### src/rtl/booth_r4_seq_mul.sv
`default_nettype none
// +----------------------------------------------------------------------------+
// | Module   : booth_r4_seq_mul (with BoothPPG_32R4_NORM)                       |
// | Purpose  : iterative 32x32 radix-4 Booth multiplier, one group per cycle.   |
// | Options  : BOOTH_SEQ_EARLY_TERM_EN - stop once the remaining multiplier     |
// |            window is all 0s or all 1s                                       |
// | Revision : 1.0 - initial release                                            |
// +----------------------------------------------------------------------------+

module BoothPPG_32R4_NORM (
  input  logic [31:0] i_mulcand,
  input  logic        i_sign,
  input  logic [2:0]  i_r4input,
  output logic [33:0] o_pp
);
  logic [33:0] w_x34;
  logic [33:0] w_mag;

  assign w_x34 = {{2{i_sign & i_mulcand[31]}}, i_mulcand};

  // Negative digits are emitted as one's complement; the consumer adds the +1.
  always_comb begin
    w_mag = '0;
    case (i_r4input)
      3'b001, 3'b010, 3'b101, 3'b110: w_mag = w_x34;
      3'b011, 3'b100:                 w_mag = {w_x34[32:0], 1'b0};
      default:                        w_mag = '0;
    endcase
    o_pp = i_r4input[2] ? ~w_mag : w_mag;
  end
endmodule

module booth_r4_seq_mul #(
  parameter int TAG_W = 4
) (
  input  logic             clk,
  input  logic             rst,
  input  logic             in_valid,
  output logic             in_ready,
  input  logic             in_sign,
  input  logic [31:0]      in_mulcand,
  input  logic [31:0]      in_mulplier,
  input  logic [TAG_W-1:0] in_tag,
  output logic             out_valid,
  input  logic             out_ready,
  output logic [63:0]      out_product,
  output logic [TAG_W-1:0] out_tag,
  output logic             busy
);
  typedef enum logic [1:0] {
    S_IDLE = 2'd0,
    S_RUN  = 2'd1,
    S_DONE = 2'd2
  } state_t;

  state_t             r_state;
  state_t             w_state_next;
  logic [31:0]        r_x;
  logic               r_sign;
  logic [34:0]        r_yext;
  logic [4:0]         r_g;
  logic [65:0]        r_acc;
  logic [TAG_W-1:0]   r_tag;
  logic [63:0]        r_prod;
  logic [TAG_W-1:0]   r_otag;

  logic [2:0]         w_group;
  logic [33:0]        w_pp;
  logic [65:0]        w_term;
  logic [65:0]        w_add;
  logic [65:0]        w_acc_next;
  logic               w_early;
  logic               w_last;

  // r_yext shifts right two bits per cycle, so the current group is always [2:0].
  assign w_group = r_yext[2:0];

  BoothPPG_32R4_NORM u_ppg (
    .i_mulcand (r_x),
    .i_sign    (r_sign),
    .i_r4input (w_group),
    .o_pp      (w_pp)
  );

  assign w_term     = {{32{w_pp[33]}}, w_pp} + {65'd0, w_group[2]};
  assign w_add      = w_term << {r_g, 1'b0};
  assign w_acc_next = r_acc + w_add;

`ifdef BOOTH_SEQ_EARLY_TERM_EN
  // Window left for the next group is uniform: every remaining digit is zero.
  assign w_early = (r_yext[34:2] == 33'd0) || (&r_yext[34:2]);
`else
  assign w_early = 1'b0;
`endif

  assign w_last = (r_g == 5'd16) || w_early;

  always_ff @(posedge clk) begin
    if (rst) r_state <= S_IDLE;
    else     r_state <= w_state_next;
  end

  always_comb begin
    w_state_next = r_state;
    case (r_state)
      S_IDLE:  if (in_valid)  w_state_next = S_RUN;
      S_RUN:   if (w_last)    w_state_next = S_DONE;
      S_DONE:  if (out_ready) w_state_next = S_IDLE;
      default:                w_state_next = S_IDLE;
    endcase
  end

  always_ff @(posedge clk) begin
    if (rst) begin
      r_x    <= '0;
      r_sign <= 1'b0;
      r_yext <= '0;
      r_g    <= '0;
      r_acc  <= '0;
      r_tag  <= '0;
      r_prod <= '0;
      r_otag <= '0;
    end else begin
      case (r_state)
        S_IDLE: begin
          if (in_valid) begin
            r_x    <= in_mulcand;
            r_sign <= in_sign;
            r_yext <= {{2{in_sign & in_mulplier[31]}}, in_mulplier, 1'b0};
            r_g    <= '0;
            r_acc  <= '0;
            r_tag  <= in_tag;
          end
        end
        S_RUN: begin
          r_acc  <= w_acc_next;
          r_yext <= {{2{r_yext[34]}}, r_yext[34:2]};
          r_g    <= r_g + 5'd1;
          if (w_last) begin
            r_prod <= w_acc_next[63:0];
            r_otag <= r_tag;
          end
        end
        default: ;
      endcase
    end
  end

  assign in_ready    = (r_state == S_IDLE);
  assign busy        = (r_state == S_RUN);
  assign out_valid   = (r_state == S_DONE);
  assign out_product = r_prod;
  assign out_tag     = r_otag;
endmodule
`default_nettype wire

### config.mk
export PLATFORM = ihp-sg13g2
export DESIGN_NAME = booth_r4_seq_mul
export DESIGN_NICKNAME = d
export VERILOG_FILES = /design/src/rtl/booth_r4_seq_mul.sv
export SDC_FILE = /design/constraint.sdc
export NUM_CORES = 1
export LEC_CHECK = 0
export BUFFER_PORTS_ARGS = -buffer_cell sg13g2_buf_4
export CAP_MARGIN = 15
export CORE_ASPECT_RATIO = 1.4
export CORE_MARGIN = 22
export CORE_UTILIZATION = 60
export CTS_CLUSTER_DIAMETER = 30
export DETAILED_ROUTE_END_ITERATION = 7
export PLACE_DENSITY = 0.81
export REMOVE_ABC_BUFFERS = 1
export SYNTH_ARGS = -nofsm -noshare
export SYNTH_HDL_FRONTEND = slang
export SYNTH_HIERARCHICAL = 1
export SYNTH_SLANG_ARGS = --single-unit
export TNS_END_PERCENT = 20
### constraint.sdc
create_clock -name clk -period 10.3 [get_ports clk]
set_input_delay 0.515 -clock clk [delete_from_list [all_inputs] [get_ports clk]]
set_output_delay 0.515 -clock clk [all_outputs]
set_load 0.02 [all_outputs]
; After elaboration in Yosys (flattened, before gate mapping)
; Cells that the tools add are included.
[op_classes]
n_div = 0
add_sub_neg = 3
n_reduce_logical = 9
n_mux = 12
n_bitwise = 4
n_eq_ne = 12
magnitude_cmp = 0
mul = 0
n_shift = 1
[ops]
columns = op, n
row1 = 66-bit one-hot mux with 2 select lines, 1
row2 = 35-bit one-hot mux with 2 select lines, 1
row3 = 34-bit one-hot mux with 2 select lines, 1
row4 = 66-bit adder, 1
row5 = 66-bit two-way mux, 1
row6 = 66-bit by 6-bit left shift with 66-bit output, 1
row7 = 34-bit by 2-bit adder with 35-bit output, 1
row8 = 35-bit two-way mux, 1
row9 = 34-bit two-way mux, 1
row10 = 34-bit inverter, 1
row11 = 5-bit one-hot mux with 2 select lines, 1
row12 = 3-bit == test (second input constant), 3
row13 = 3-bit by 2-bit == test with 1-bit output (second input constant), 2
row14 = 2-bit two-way mux, 3
row15 = 2-bit one-hot mux with 3 select lines, 1
row16 = 2-bit AND reduction, 3
row17 = 3-bit AND reduction, 2
row18 = 5-bit by 1-bit adder with 5-bit output (second input constant), 1
row19 = 5-bit == test (second input constant), 1
row20 = 5-bit two-way mux, 1
row21 = 2-bit by 1-bit inequality test with 1-bit output (second input constant), 2
row22 = 4-bit OR reduction, 1
row23 = 3-bit by 1-bit == test with 1-bit output (second input constant), 1
row24 = 1-bit bitwise AND, 2
row25 = 7 further kinds, 7
[totals]
mem_count = 0
in_bits = 73
rom_bits = 0
ff_bits = 213
mem_bits_rw = 0
latchBits = 0

; Logic depth before layout (Yosys ltp)
; Gate-level depths: netlist of run 1.
[logic_depth]
depth_word = 9
depth_mapped = 41
mapped_depth_nobuf = 26

; Modules after synthesis
; Netlist of run 1, hierarchy kept.
[modules_own_cells]
columns = mod, seq_area_each_um2, n_inst, cells_per_inst, area_each_um2
row1 = booth_r4_seq_mul, 10336.6, 1, 2834, 35611.6
row2 = BoothPPG_32R4_NORM, 0.0, 1, 300, 2967.8

; Least setup slack after synthesis of run 1
; Ideal clock, no wire load.
[synth_timing]
path_type = reg2reg
from = register r_yext[1]
to = register r_acc[61]
synth_period_minus_slack_ps = 4420
path_slack_ps = 5880
t_arrival_ps = 4293
path_buffers = 11
path_stages_with_launch = 38
required_ps = 10173
path_cell_list = dfrbpq_1 buf_8 buf_2 a21oi_1 o21ai_1 and3_1 buf_8 and3_2 buf_4 nand4_1 buf_4 or4_1 buf_4 a21o_1 buf_1 nor2_2 a221oi_1 or4_1 (+2 left out) buf_1 nor4_2 nand4_1 nor4_1 nor4_2 and3_1 o21ai_1 and3_2 buf_8 a21oi_2 or4_1 a21oi_2 nor3_2 o21ai_1 buf_4 xor2_1 or4_1 o21ai_1
[synth_via]
elab_chain_cells = 9
elab_cells_between_ends = 15
[synth_lines]
columns = element, line
row1 = "start, declared", 60  ; logic [34:0] r_yext;
row2 = "start signal, assigned", 129  ; r_yext <= {{2{in_sign & in_mulplier[31]}}, in_mulplier, 1'b0};
row3 = "start signal, assigned", 137  ; r_yext <= {{2{r_yext[34]}}, r_yext[34:2]};
row4 = 3-bit by 1-bit == test with 1-bit output (tied with other cells), 24  ; case (i_r4input)
row5 = 4-bit OR reduction or 2-bit OR reduction (tied branches), 24
row6 = 34-bit one-hot mux with 2 select lines *, 24
row7 = 34-bit inverter, 29  ; o_pp = i_r4input[2] ? ~w_mag : w_mag;
row8 = 34-bit two-way mux *, 29
row9 = via w_pp[9], 68  ; logic [33:0] w_pp;
row10 = 34-bit by 2-bit adder with 35-bit output *, 85  ; assign w_term = {{32{w_pp[33]}}, w_pp} + {65'd0, w_group[2]};
row11 = 66-bit by 6-bit left shift with 66-bit output *, 86  ; assign w_add = w_term << {r_g, 1'b0};
row12 = 66-bit adder *, 87  ; assign w_acc_next = r_acc + w_add;
row13 = 66-bit one-hot mux with 2 select lines *, 124  ; case (r_state)
row14 = "end signal, assigned", 136  ; r_acc <= w_acc_next;
row15 = "end, declared", 62  ; logic [65:0] r_acc;
; Mark *: on every way through the listed nets, which the timed path passes. The rest lies on a longest branch.
; A chain may end at the register's enable or synchronous reset.

; Worst setup path after layout of run 1
[layout_timing]
from = register r_yext[2]
to = register r_acc[61]
[layout_via]
elab_chain_cells = 9
elab_cells_between_ends = 15
[layout_lines]
columns = element, line
row1 = 3-bit by 1-bit == test with 1-bit output (tied with other cells), 24
row2 = 4-bit OR reduction or 2-bit OR reduction (tied branches), 24
row3 = 34-bit one-hot mux with 2 select lines, 24
row4 = 34-bit inverter, 29
row5 = 34-bit two-way mux *, 29
row6 = via w_pp[16], 68
row7 = 34-bit by 2-bit adder with 35-bit output *, 85
row8 = 66-bit by 6-bit left shift with 66-bit output *, 86
row9 = 66-bit adder *, 87
row10 = 66-bit one-hot mux with 2 select lines *, 124
; Marked as above.

==> results.cfg, run 1 <==
[drt]
drc = 0
vias = 23800
via_per_inst = 6.89
firstDrtPassIters = 8
drt_wl_total_um = 97300
wire_per_inst_um = 28.2
ant_nets = 0
drt_iter0_markers = 2305

[clocking]
cts_tree = done
cts_buffer_depth = 3
root_buffer = buf_16
postCtsSetupBuffers = 0
htreeDepth = 3
holdBufCountCts = 0
cts_resized = 0
clkSinkCount = 211
clkSlewWorstSetupHoldPaths_ns = 0.02
clk_latency_ns = 0.30
cts_made_buffers = 61

[global_routing]
grt-ovfl-total = 0
grt_max_degree = 9
grt_pass1_wl_um = 148000
grt_pass1_vias = 21900
grt_usage = 0.142
antenna_found_initial = 0

[setup_path]
worstPathArrival_ns = 6.66
crit_path_max_incr_delay_ns = 0.66
slowest_stage = nor4_1
start_kind = register
worst_setup_path_end_kind = register
worstSetupPathType = reg2reg
crit_fanout = 8
cpMostUsedCell = buf_1
required_ns = 10.45

[logic_synthesis]
ys_warn_count = 4
synth-seq-cells = 211
synth_cells = 3134
synth_cell_types = 42
yosys_most_used_dff = dfrbpq_1
synth_area_um2 = 38600
synth_area_per_cell_um2 = 12.3
yosysSeqAreaShare = 0.268

[floorplan]
placementRows = 79
die_y_um = 344
core_um2 = 63900
start_util = 0.604
ios = 144
taps = 0
dieArea_um2 = 88900
die-width_um = 258

[power_and_ir_drop]
cellPowerDensity_nw_per_um2 = 69.2
p_total_mw = 3.04
p_leak_nw = 1520
ir_drop_v = 0.00345

[timing]
max_freq_mhz = 154
drv_fanout = 0
final-setup-viol-count = 0
hold_viol = 0
fin_crit_sh = 0.632
fin_skew_ns = 0.0236
max_slew_margin = 0.679
rsz0062_at_grt = false
fin_crit_ns = 6.51
tns_ns = 0
worst_pin_slew_ns = 0.806
slew_violations = 0

[placement]
place_area_um2 = 40200
dp_hpwl_um = 78800
gp_congestion = 0.689
port_buffers = 143

[outcome]
status = finished, final reports clean

[finish]
fin_util = 0.687
area_growth_syn_to_layout_pct = 13.9
antenna-diode-count = 0
layout-drive-gt1-share = 0.0831
stdcell_area_um2 = 43900
fin_nets = 3486
final_common_cell = nor2_1
layout_common_cells = nor2_1, nand2_1, a21oi_1, buf_1
nFillCells = 3223

[min_path]
holdCritPathClass = reg2reg

[job]
maxCapViolCount = 0
[state kept, by name, indices dropped and copies added, names as in the netlist]
register / count
out_product: 64
r_acc: 64
r_yext: 35
r_x: 32
r_g: 5
out_tag: 4
r_tag: 4
r_state: 2
r_sign: 1
[where the power goes]
| part | switching (mW) | internal (mW) |
|---|---|---|
| sequential | 0.0202 | 1.14 |
| clock | 0.389 | 1.10 |
| combinational | 0.251 | 0.134 |
| total | 0.660 | 2.38 |
[final timing paths]
kind,end,start,cells after the start,slack (ns)
setup reg to reg,r_acc[61]$_SDFFE_PP0P_,r_yext[2]$_SDFFE_PP0P_,33,3.79
hold reg to reg,out_product[51]$_SDFFE_PP0P_,out_product[51]$_SDFFE_PP0P_,2,0.29
hold / removal,out_product[51]$_SDFFE_PP0P_,out_product[51]$_SDFFE_PP0P_,2,0.29
setup / recovery,r_acc[61]$_SDFFE_PP0P_,r_yext[2]$_SDFFE_PP0P_,33,3.79
[cell families after synthesis]
group                     count (synthesis)  share of synthesized area
buffers and inverters                   485                      0.113
other                                     1                   0.000188
muxes                                    43                     0.0249
DFF                                     211                      0.268
xor gates and xnor gates                129                     0.0485
AOI/OAI and AO/OA                       821                      0.217
and+or+nand+nor                        1444                      0.328
[routing by layer]
metal | vias to the layer above | GRT usage | wire, um
Metal5 | - | 0.000196 | 520
Metal1 | 11400 | - | -
Metal3 | 1630 | 0.182 | 35700
Metal2 | 10700 | 0.361 | 46100
Metal4 | 102 | 0.0472 | 14900
[cell type report]
class	instances	area, um^2	area share
timing repair buffer	420	4090	0.0930
clock buffer	82	3520	0.0802
clock inverter	23	176	0.00401
inverter	71	396	0.00900
tie	211	1530	0.0349
sequential	211	10300	0.235
multi-input combinational	2437	23900	0.544
[critical path, delay by kind of cell, from the launching register on]
| kind | cells | cell delay (ns) |
|---|---|---|
| XOR/XNOR | 2 | 0.34 |
| AND/OR/NAND/NOR | 14 | 3.04 |
| AO/OA/AOI/OAI | 10 | 1.52 |
| buffers and inverters | 7 | 1.26 |
| flip-flops | 1 | 0.20 |
[stage by stage]
step	std cells	setup WS [ns]	hold slack, ns
2_1_floorplan	2930	4.27	0.264
3_3_place_gp	3350	4.36	0.281
3_5_place_dp	3350	4.03	0.291
4_1_cts	3455	4.01	0.297
5_1_grt	3455	3.49	0.311
6_report	3455	3.79	0.295
[cells in the mapped netlist (6+ instances only)]
library cell,count,area [um^2]
or4_1,21,305
nand4_1,49,533
o21ai_1,195,1770
or3_1,18,229
nor3_1,93,844
and2_1,101,916
nand3_1,101,916
xnor2_1,98,1420
and4_1,22,319
a21o_1,70,889
nor2b_1,36,327
nand3b_1,10,127
nand2b_1,38,345
mux2_1,33,599
buf_1,245,1780
nor4_1,31,337
a21oi_1,332,3010
nor2_2,6,65.3
inv_1,68,370
xor2_1,31,450
a221oi_1,68,987
nor3_2,10,163
buf_2,96,871
nor4_2,11,240
nor2_1,405,2940
dfrbpq_1,211,10300
a21oi_2,8,116
buf_8,28,660
or2_1,39,354
and3_1,69,876
a22oi_1,147,1590
mux4_1,9,343
buf_4,45,653
nand2_1,376,2730
Power figures use the tool's default switching activity.
==> run 2: changes to the inputs <==
--- a/config.mk
+++ b/config.mk
@@ -5,6 +5,7 @@
 export SDC_FILE = /design/constraint.sdc
 export NUM_CORES = 1
 export LEC_CHECK = 0
+export ABC_AREA = 1
 export BUFFER_PORTS_ARGS = -buffer_cell sg13g2_buf_4
 export CAP_MARGIN = 15
 export CORE_ASPECT_RATIO = 1.4
@@ -12,7 +13,7 @@
 export CORE_UTILIZATION = 60
 export CTS_CLUSTER_DIAMETER = 30
 export DETAILED_ROUTE_END_ITERATION = 7
-export PLACE_DENSITY = 0.81
+export PLACE_DENSITY = 0.83
 export REMOVE_ABC_BUFFERS = 1
 export SYNTH_ARGS = -nofsm -noshare
 export SYNTH_HDL_FRONTEND = slang
==> constraint.sdc (replaced) <==
create_clock -name clk -period 6.4 [get_ports clk]
set_input_delay 0.32 -clock clk [delete_from_list [all_inputs] [get_ports clk]]
set_output_delay 0.32 -clock clk [all_outputs]
set_load 0.02 [all_outputs]
==> run 2 against run 1 <==
  * Global-route usage decreased by 2.6 points
  * Sequential share of layout area increased by 5.5 points
  * Register-to-register slack worse by 3.2 ns
  * Via count decreased by 32%
==> results.cfg, run 2 <==
[placement]
dp_cells = 2677
dp_hpwl_um = 49900
place_area_um2 = 32100
port_buffers = 143
dp_slack_ns = 0.759
gp_congestion = 0.538

[global_routing]
grt_pass1_wl_um = 99100
grt_max_degree = 9
grt-ovfl-total = 0
antenna_found_initial = 0
grt_pass1_vias = 15700
grt_usage = 0.116

[clocking]
cts_made_buffers = 59
cts_buffer_depth = 3
holdBufCountCts = 0
postCtsSetupBuffers = 0
clkSlewWorstSetupHoldPaths_ns = 0.02
clk_latency_ns = 0.34
cts_tree = done
cts_resized = 0
htreeDepth = 3
clkSinkCount = 211
root_buffer = buf_8

[min_path]
holdCritPathClass = in2reg
min_to = r_x[0]$_SDFFE_PP0P_
holdPathStages = 3
min_from = in_mulcand[0]

[finish]
antenna-diode-count = 0
area_growth_syn_to_layout_pct = 21.9
final_common_cell = nand2_1
layout_common_cells = nand2_1, inv_1, a21oi_1, o21ai_1
fin_nets = 2811
fin_util = 0.743
stdcell_count = 2780
layout-drive-gt1-share = 0.137
stdcell_area_um2 = 35600

[timing]
max_freq_mhz = 173
final-setup-viol-count = 0
worst_pin_slew_ns = 0.536
slew_violations = 0
fin_skew_ns = 0.0167
tns_ns = 0
max_slew_margin = 0.786
drv_fanout = 0
hold_viol = 0
fin_crit_sh = 0.903
rsz0062_at_grt = false
fin_crit_ns = 5.78
fin_ws_ns = 0.620
holdWs_ns = 0.145

[logic_synthesis]
synth_area_um2 = 29200
yosysSeqAreaShare = 0.354
synth_cell_types = 37
synthTopCellsByCount = nand2_1, a21oi_1, inv_1
synth.area.top_cells = dfrbpq_1, nand2_1, a21oi_1
synth_comb_area_leader = simple AND/OR/NAND/NOR gates
yosys.area_share.simple = 0.295
synth-seq-cells = 211
synth.area.mux_share = 0.000622
synth-compound-area-share = 0.178
ys_warn_count = 4
yosysMostFrequentCell = nand2_1
synth_cells = 2301
synth_xor_area_frac = 0.0587
synth_top_area_frac = 0.354
synth_area_per_cell_um2 = 12.7
yosys_most_used_dff = dfrbpq_1
yosysTopAreaCell = dfrbpq_1

[power_and_ir_drop]
p_total_mw = 4.79
ir_drop_v = 0.00316
p_leak_nw = 1020
cellPowerDensity_nw_per_um2 = 135

[drt]
ant_nets = 0
drc = 0
drt_wl_total_um = 62500
firstDrtPassIters = 5
wire_per_inst_um = 22.5
drt_iter0_markers = 1072
vias = 16300
via_per_inst = 5.85

[setup_path]
start_kind = register
r2r_end = r_acc[62]$_SDFFE_PP0P_
crit_fanout = 8
crit_path_max_incr_delay_ns = 0.27
worstPathArrival_ns = 5.98
regToRegStartpoint = r_yext[2]$_SDFFE_PP0P_
r2r_cells = 53
r2r_setup_slack_ns = 0.62
worst_setup_path_end_kind = register
worstSetupPathType = reg2reg
required_ns = 6.60
cpMostUsedCell = nand2_2
slowest_stage = nand4_1

[job]
maxCapViolCount = 0

[floorplan]
placementRows = 68
die_y_um = 305
start_util = 0.610
taps = 0
core_um2 = 47900
dieArea_um2 = 70300
ios = 144
die-width_um = 230

[outcome]
status = finished, final reports clean
==> run 2: cell count changes in the layout (fill, tap and decap cells not counted), sizes merged, moves of 67 or more <==
cell	delta
inv	+187
a22oi	-129
and2	-84
a21oi	-73
and3	-67
nand2	+141
buf	-110
nand3	+68
nor2	-292
nor3	-84
==> run 2: worst max-delay path: cells and delay by family, from the launching register on <==
family | cells | cell delay [ns]
buffers and inverters | 5 | 0.78
XOR/XNOR | 1 | 0.13
AND/OR/NAND/NOR | 45 | 4.33
flip-flops | 1 | 0.24
AO/OA/AOI/OAI | 2 | 0.14
==> run 2: cell families (layout without fill, tap and decap cells) <==
| family | count (synthesis) | count (layout) |
|---|---|---|
| AO/OA/AOI/OAI | 548 | 548 |
| multiplexers | 1 | 1 |
| XOR/XNOR | 118 | 118 |
| other | 1 | 211 |
| AND/OR/NAND/NOR | 1018 | 1018 |
| flip-flops | 211 | 211 |
| buffers and inverters | 404 | 673 |
==> run 2: cell type report <==
type                    instances  area (um^2)
tie cells                     211         1530
multi-input cells            1685        15500
clock inverters                22          167
inverters                     259         1430
repair buffers                311         3290
flip-flops and latches        211        10300
clock buffers                  81         3280
fillers                      2256        12300
==> run 2: power by group <==
part | internal [mW] | switching [mW]
Combinational | 0.238 | 0.431
Clock | 1.64 | 0.590
Sequential | 1.86 | 0.0282
==> run 2: worst max path at each step <==
stage | start | endpoint | slack [ns] | cells past startpoint
finish | r_yext[2]$_SDFFE_PP0P_ | r_acc[62]$_SDFFE_PP0P_ | 0.62 | 53
global route | r_yext[2]$_SDFFE_PP0P_ | r_acc[63]$_SDFFE_PP0P_ | 0.006 | 54
CTS | r_yext[2]$_SDFFE_PP0P_ | r_acc[62]$_SDFFE_PP0P_ | 0.74 | 53
detailed placement | r_yext[2]$_SDFFE_PP0P_ | out_product[62]$_SDFFE_PP0P_ | 0.76 | 55
global placement | r_yext[2]$_SDFFE_PP0P_ | out_product[62]$_SDFFE_PP0P_ | 1.07 | 52
floorplan | r_state[0]$_SDFFE_PP0P_ | out_product[0]$_SDFFE_PP0P_ | -0.28 | 5
==> run 2: routing by layer <==
layer / part of all wire / wire length [um] / global-route usage
Metal2: 0.52 / 32400 / 0.309
Metal5: 0.000080 / 5 / 0
Metal3: 0.40 / 24700 / 0.162
Metal4: 0.085 / 5340 / 0.0112
==> run 3: changes to the inputs <==
--- a/config.mk
+++ b/config.mk
@@ -10,10 +10,10 @@
 export CAP_MARGIN = 15
 export CORE_ASPECT_RATIO = 1.4
 export CORE_MARGIN = 22
-export CORE_UTILIZATION = 60
+export CORE_UTILIZATION = 55
 export CTS_CLUSTER_DIAMETER = 30
 export DETAILED_ROUTE_END_ITERATION = 7
-export PLACE_DENSITY = 0.83
+export PLACE_DENSITY = 0.77
 export REMOVE_ABC_BUFFERS = 1
 export SYNTH_ARGS = -nofsm -noshare
 export SYNTH_HDL_FRONTEND = slang
==> constraint.sdc (replaced) <==
create_clock -name clk -period 6.4 [get_ports clk]
set_input_delay 0.96 -clock clk [delete_from_list [all_inputs] [get_ports clk]]
set_output_delay 0.96 -clock clk [all_outputs]
set_load 0.02 [all_outputs]
==> run 3 against run 2 <==
  * Design area is 0.30% lower
  * Critical path depth increased by 3
  * Sequential power about the same
  * Register-to-register slack gained 0.02 ns
  * Count of clock-buffer cells in the layout is 4 lower
  * Non-clock buffer count rose by 2
  * Combinational power hardly changed
  * Cell count is essentially flat
  * First-iteration DRC count is 5.0% higher
  * Sequential share of layout area grew 0.086 points
  * Fmax is 0.32% higher
  * Global-route usage down 0.80 points
  * Largest cell class unchanged
==> results.cfg, run 3 (synthesis results as in run 2) <==
[timing]
final-setup-viol-count = 0
worst_pin_slew_ns = 0.429
max_freq_mhz = 174
fin_crit_sh = 0.900
fin_skew_ns = 0.0134
fin_crit_ns = 5.76
max_slew_margin = 0.829
holdWs_ns = 0.291
rsz0062_at_grt = false
slew_violations = 0
hold_viol = 0
drv_fanout = 0

[clocking]
htreeDepth = 3
cts_made_buffers = 61
root_buffer = buf_8
clkSlewWorstSetupHoldPaths_ns = 0.02
cts_tree = done
clkSinkCount = 211
clk_latency_ns = 0.34
cts_buffer_depth = 3

[global_routing]
antenna_found_initial = 0
grt_usage = 0.108
grt_pass1_wl_um = 98000
grt_pass1_vias = 15600
grt_max_degree = 9
grt-ovfl-total = 0

[min_path]
holdCritPathClass = reg2reg

[finish]
fin_nets = 2815
layout-drive-gt1-share = 0.138
stdcell_area_um2 = 35500
area_growth_syn_to_layout_pct = 21.6
antenna-diode-count = 0
layout_common_cells = nand2_1, inv_1, a21oi_1, o21ai_1
final_common_cell = nand2_1

[placement]
gp_congestion = 0.523
place_area_um2 = 32100
port_buffers = 143
dp_hpwl_um = 50700

[setup_path]
crit_fanout = 8
worstSetupPathType = reg2reg
required_ns = 6.60
crit_path_max_incr_delay_ns = 0.23
cp.buffers_inverters = 4
worst_setup_path_end_kind = register
worstPathArrival_ns = 5.96
cpMostUsedCell = nand2_2
start_kind = register
slowest_stage = dfrbpq_1
cp_top_family = simple AND/OR/NAND/NOR gates

[outcome]
status = finished, final reports clean

[drt]
dr.max_layer_used = Metal5
vias = 16200
wl_metal4_um = 4930
drt_iter0_markers = 1126
drt_wl_total_um = 62300
metal3WireLength_um = 24700
via_per_inst = 5.81
ant_nets = 0
wire_per_inst_um = 22.4
firstDrtPassIters = 5
wl_metal2_um = 32600
drc = 0

[floorplan]
core_um2 = 52200
die-width_um = 239
ios = 144
placementRows = 71
taps = 0
die_y_um = 317
start_util = 0.559
dieArea_um2 = 75600

[job]
maxCapViolCount = 0

[power_and_ir_drop]
p_leak_nw = 1260
cellPowerDensity_nw_per_um2 = 133
ir_drop_v = 0.00571
run 3: changes by cell type in the layout (fill, tap and decap cells not counted), sizes merged:
cell  previous run  this run
buf            392       390
inv            281       285
run 3: worst paths after layout:
check | startpoint | to | slack (ns) | depth (start not counted)
setup reg to reg | r_yext[0]$_SDFFE_PP0P_ | r_acc[61]$_SDFFE_PP0P_ | 0.64 | 56
hold / removal | r_yext[34]$_SDFFE_PP0P_ | r_yext[34]$_SDFFE_PP0P_ | 0.29 | 2
setup / recovery | r_yext[0]$_SDFFE_PP0P_ | r_acc[61]$_SDFFE_PP0P_ | 0.64 | 56
hold reg to reg | r_yext[34]$_SDFFE_PP0P_ | r_yext[34]$_SDFFE_PP0P_ | 0.29 | 2
run 3: worst register-to-register path: cells and delay by family (launching register included):
family,cells,stage delay [ns]
XOR/XNOR,2,0.28
flip-flops,1,0.23
AO/OA/AOI/OAI,3,0.31
AND/OR/NAND/NOR,47,4.34
buffers and inverters,4,0.48
run 3: area by class of cell:
| class | count | area [um^2] |
|---|---|---|
| fillers | 2678 | 16700 |
| multi-input cells | 1685 | 15500 |
| flip-flops and latches | 211 | 10300 |
| repair buffers | 313 | 3310 |
| clock buffers | 77 | 3120 |
| tie cells | 211 | 1530 |
| inverters | 259 | 1430 |
| clock inverters | 26 | 207 |
run 3: timing repair:
action | in CTS | in global routing
gates resized for setup | 0 | 0
hold buffers | 0 | 0
setup buffers | 0 | 1
setup endpoints to repair | 0 | 14
run 3: layer usage:
metal   track usage  up-vias
Metal2        0.290     7233
Metal5            0        -
Metal4      0.00847       12
Metal3        0.151      632
Metal1            -     8283
run 3: metrics by stage:
step,total power [mW],TNS (ns),worst slack [ns],instances,util
3_3_place_gp,2.54,0,0.976,2678,0.616
6_report,4.71,0,0.638,2782,0.680
5_1_grt,4.86,0,0.0123,2782,0.680
3_5_place_dp,2.56,0,0.662,2678,0.616
4_1_cts,4.71,0,0.582,2781,0.680
2_1_floorplan,2.37,-19.25,-0.281,2366,-
run 3: report_power, final:
part / switching, mW / internal (mW)
logic: 0.427 / 0.238
clock network: 0.585 / 1.57
registers: 0.0287 / 1.86
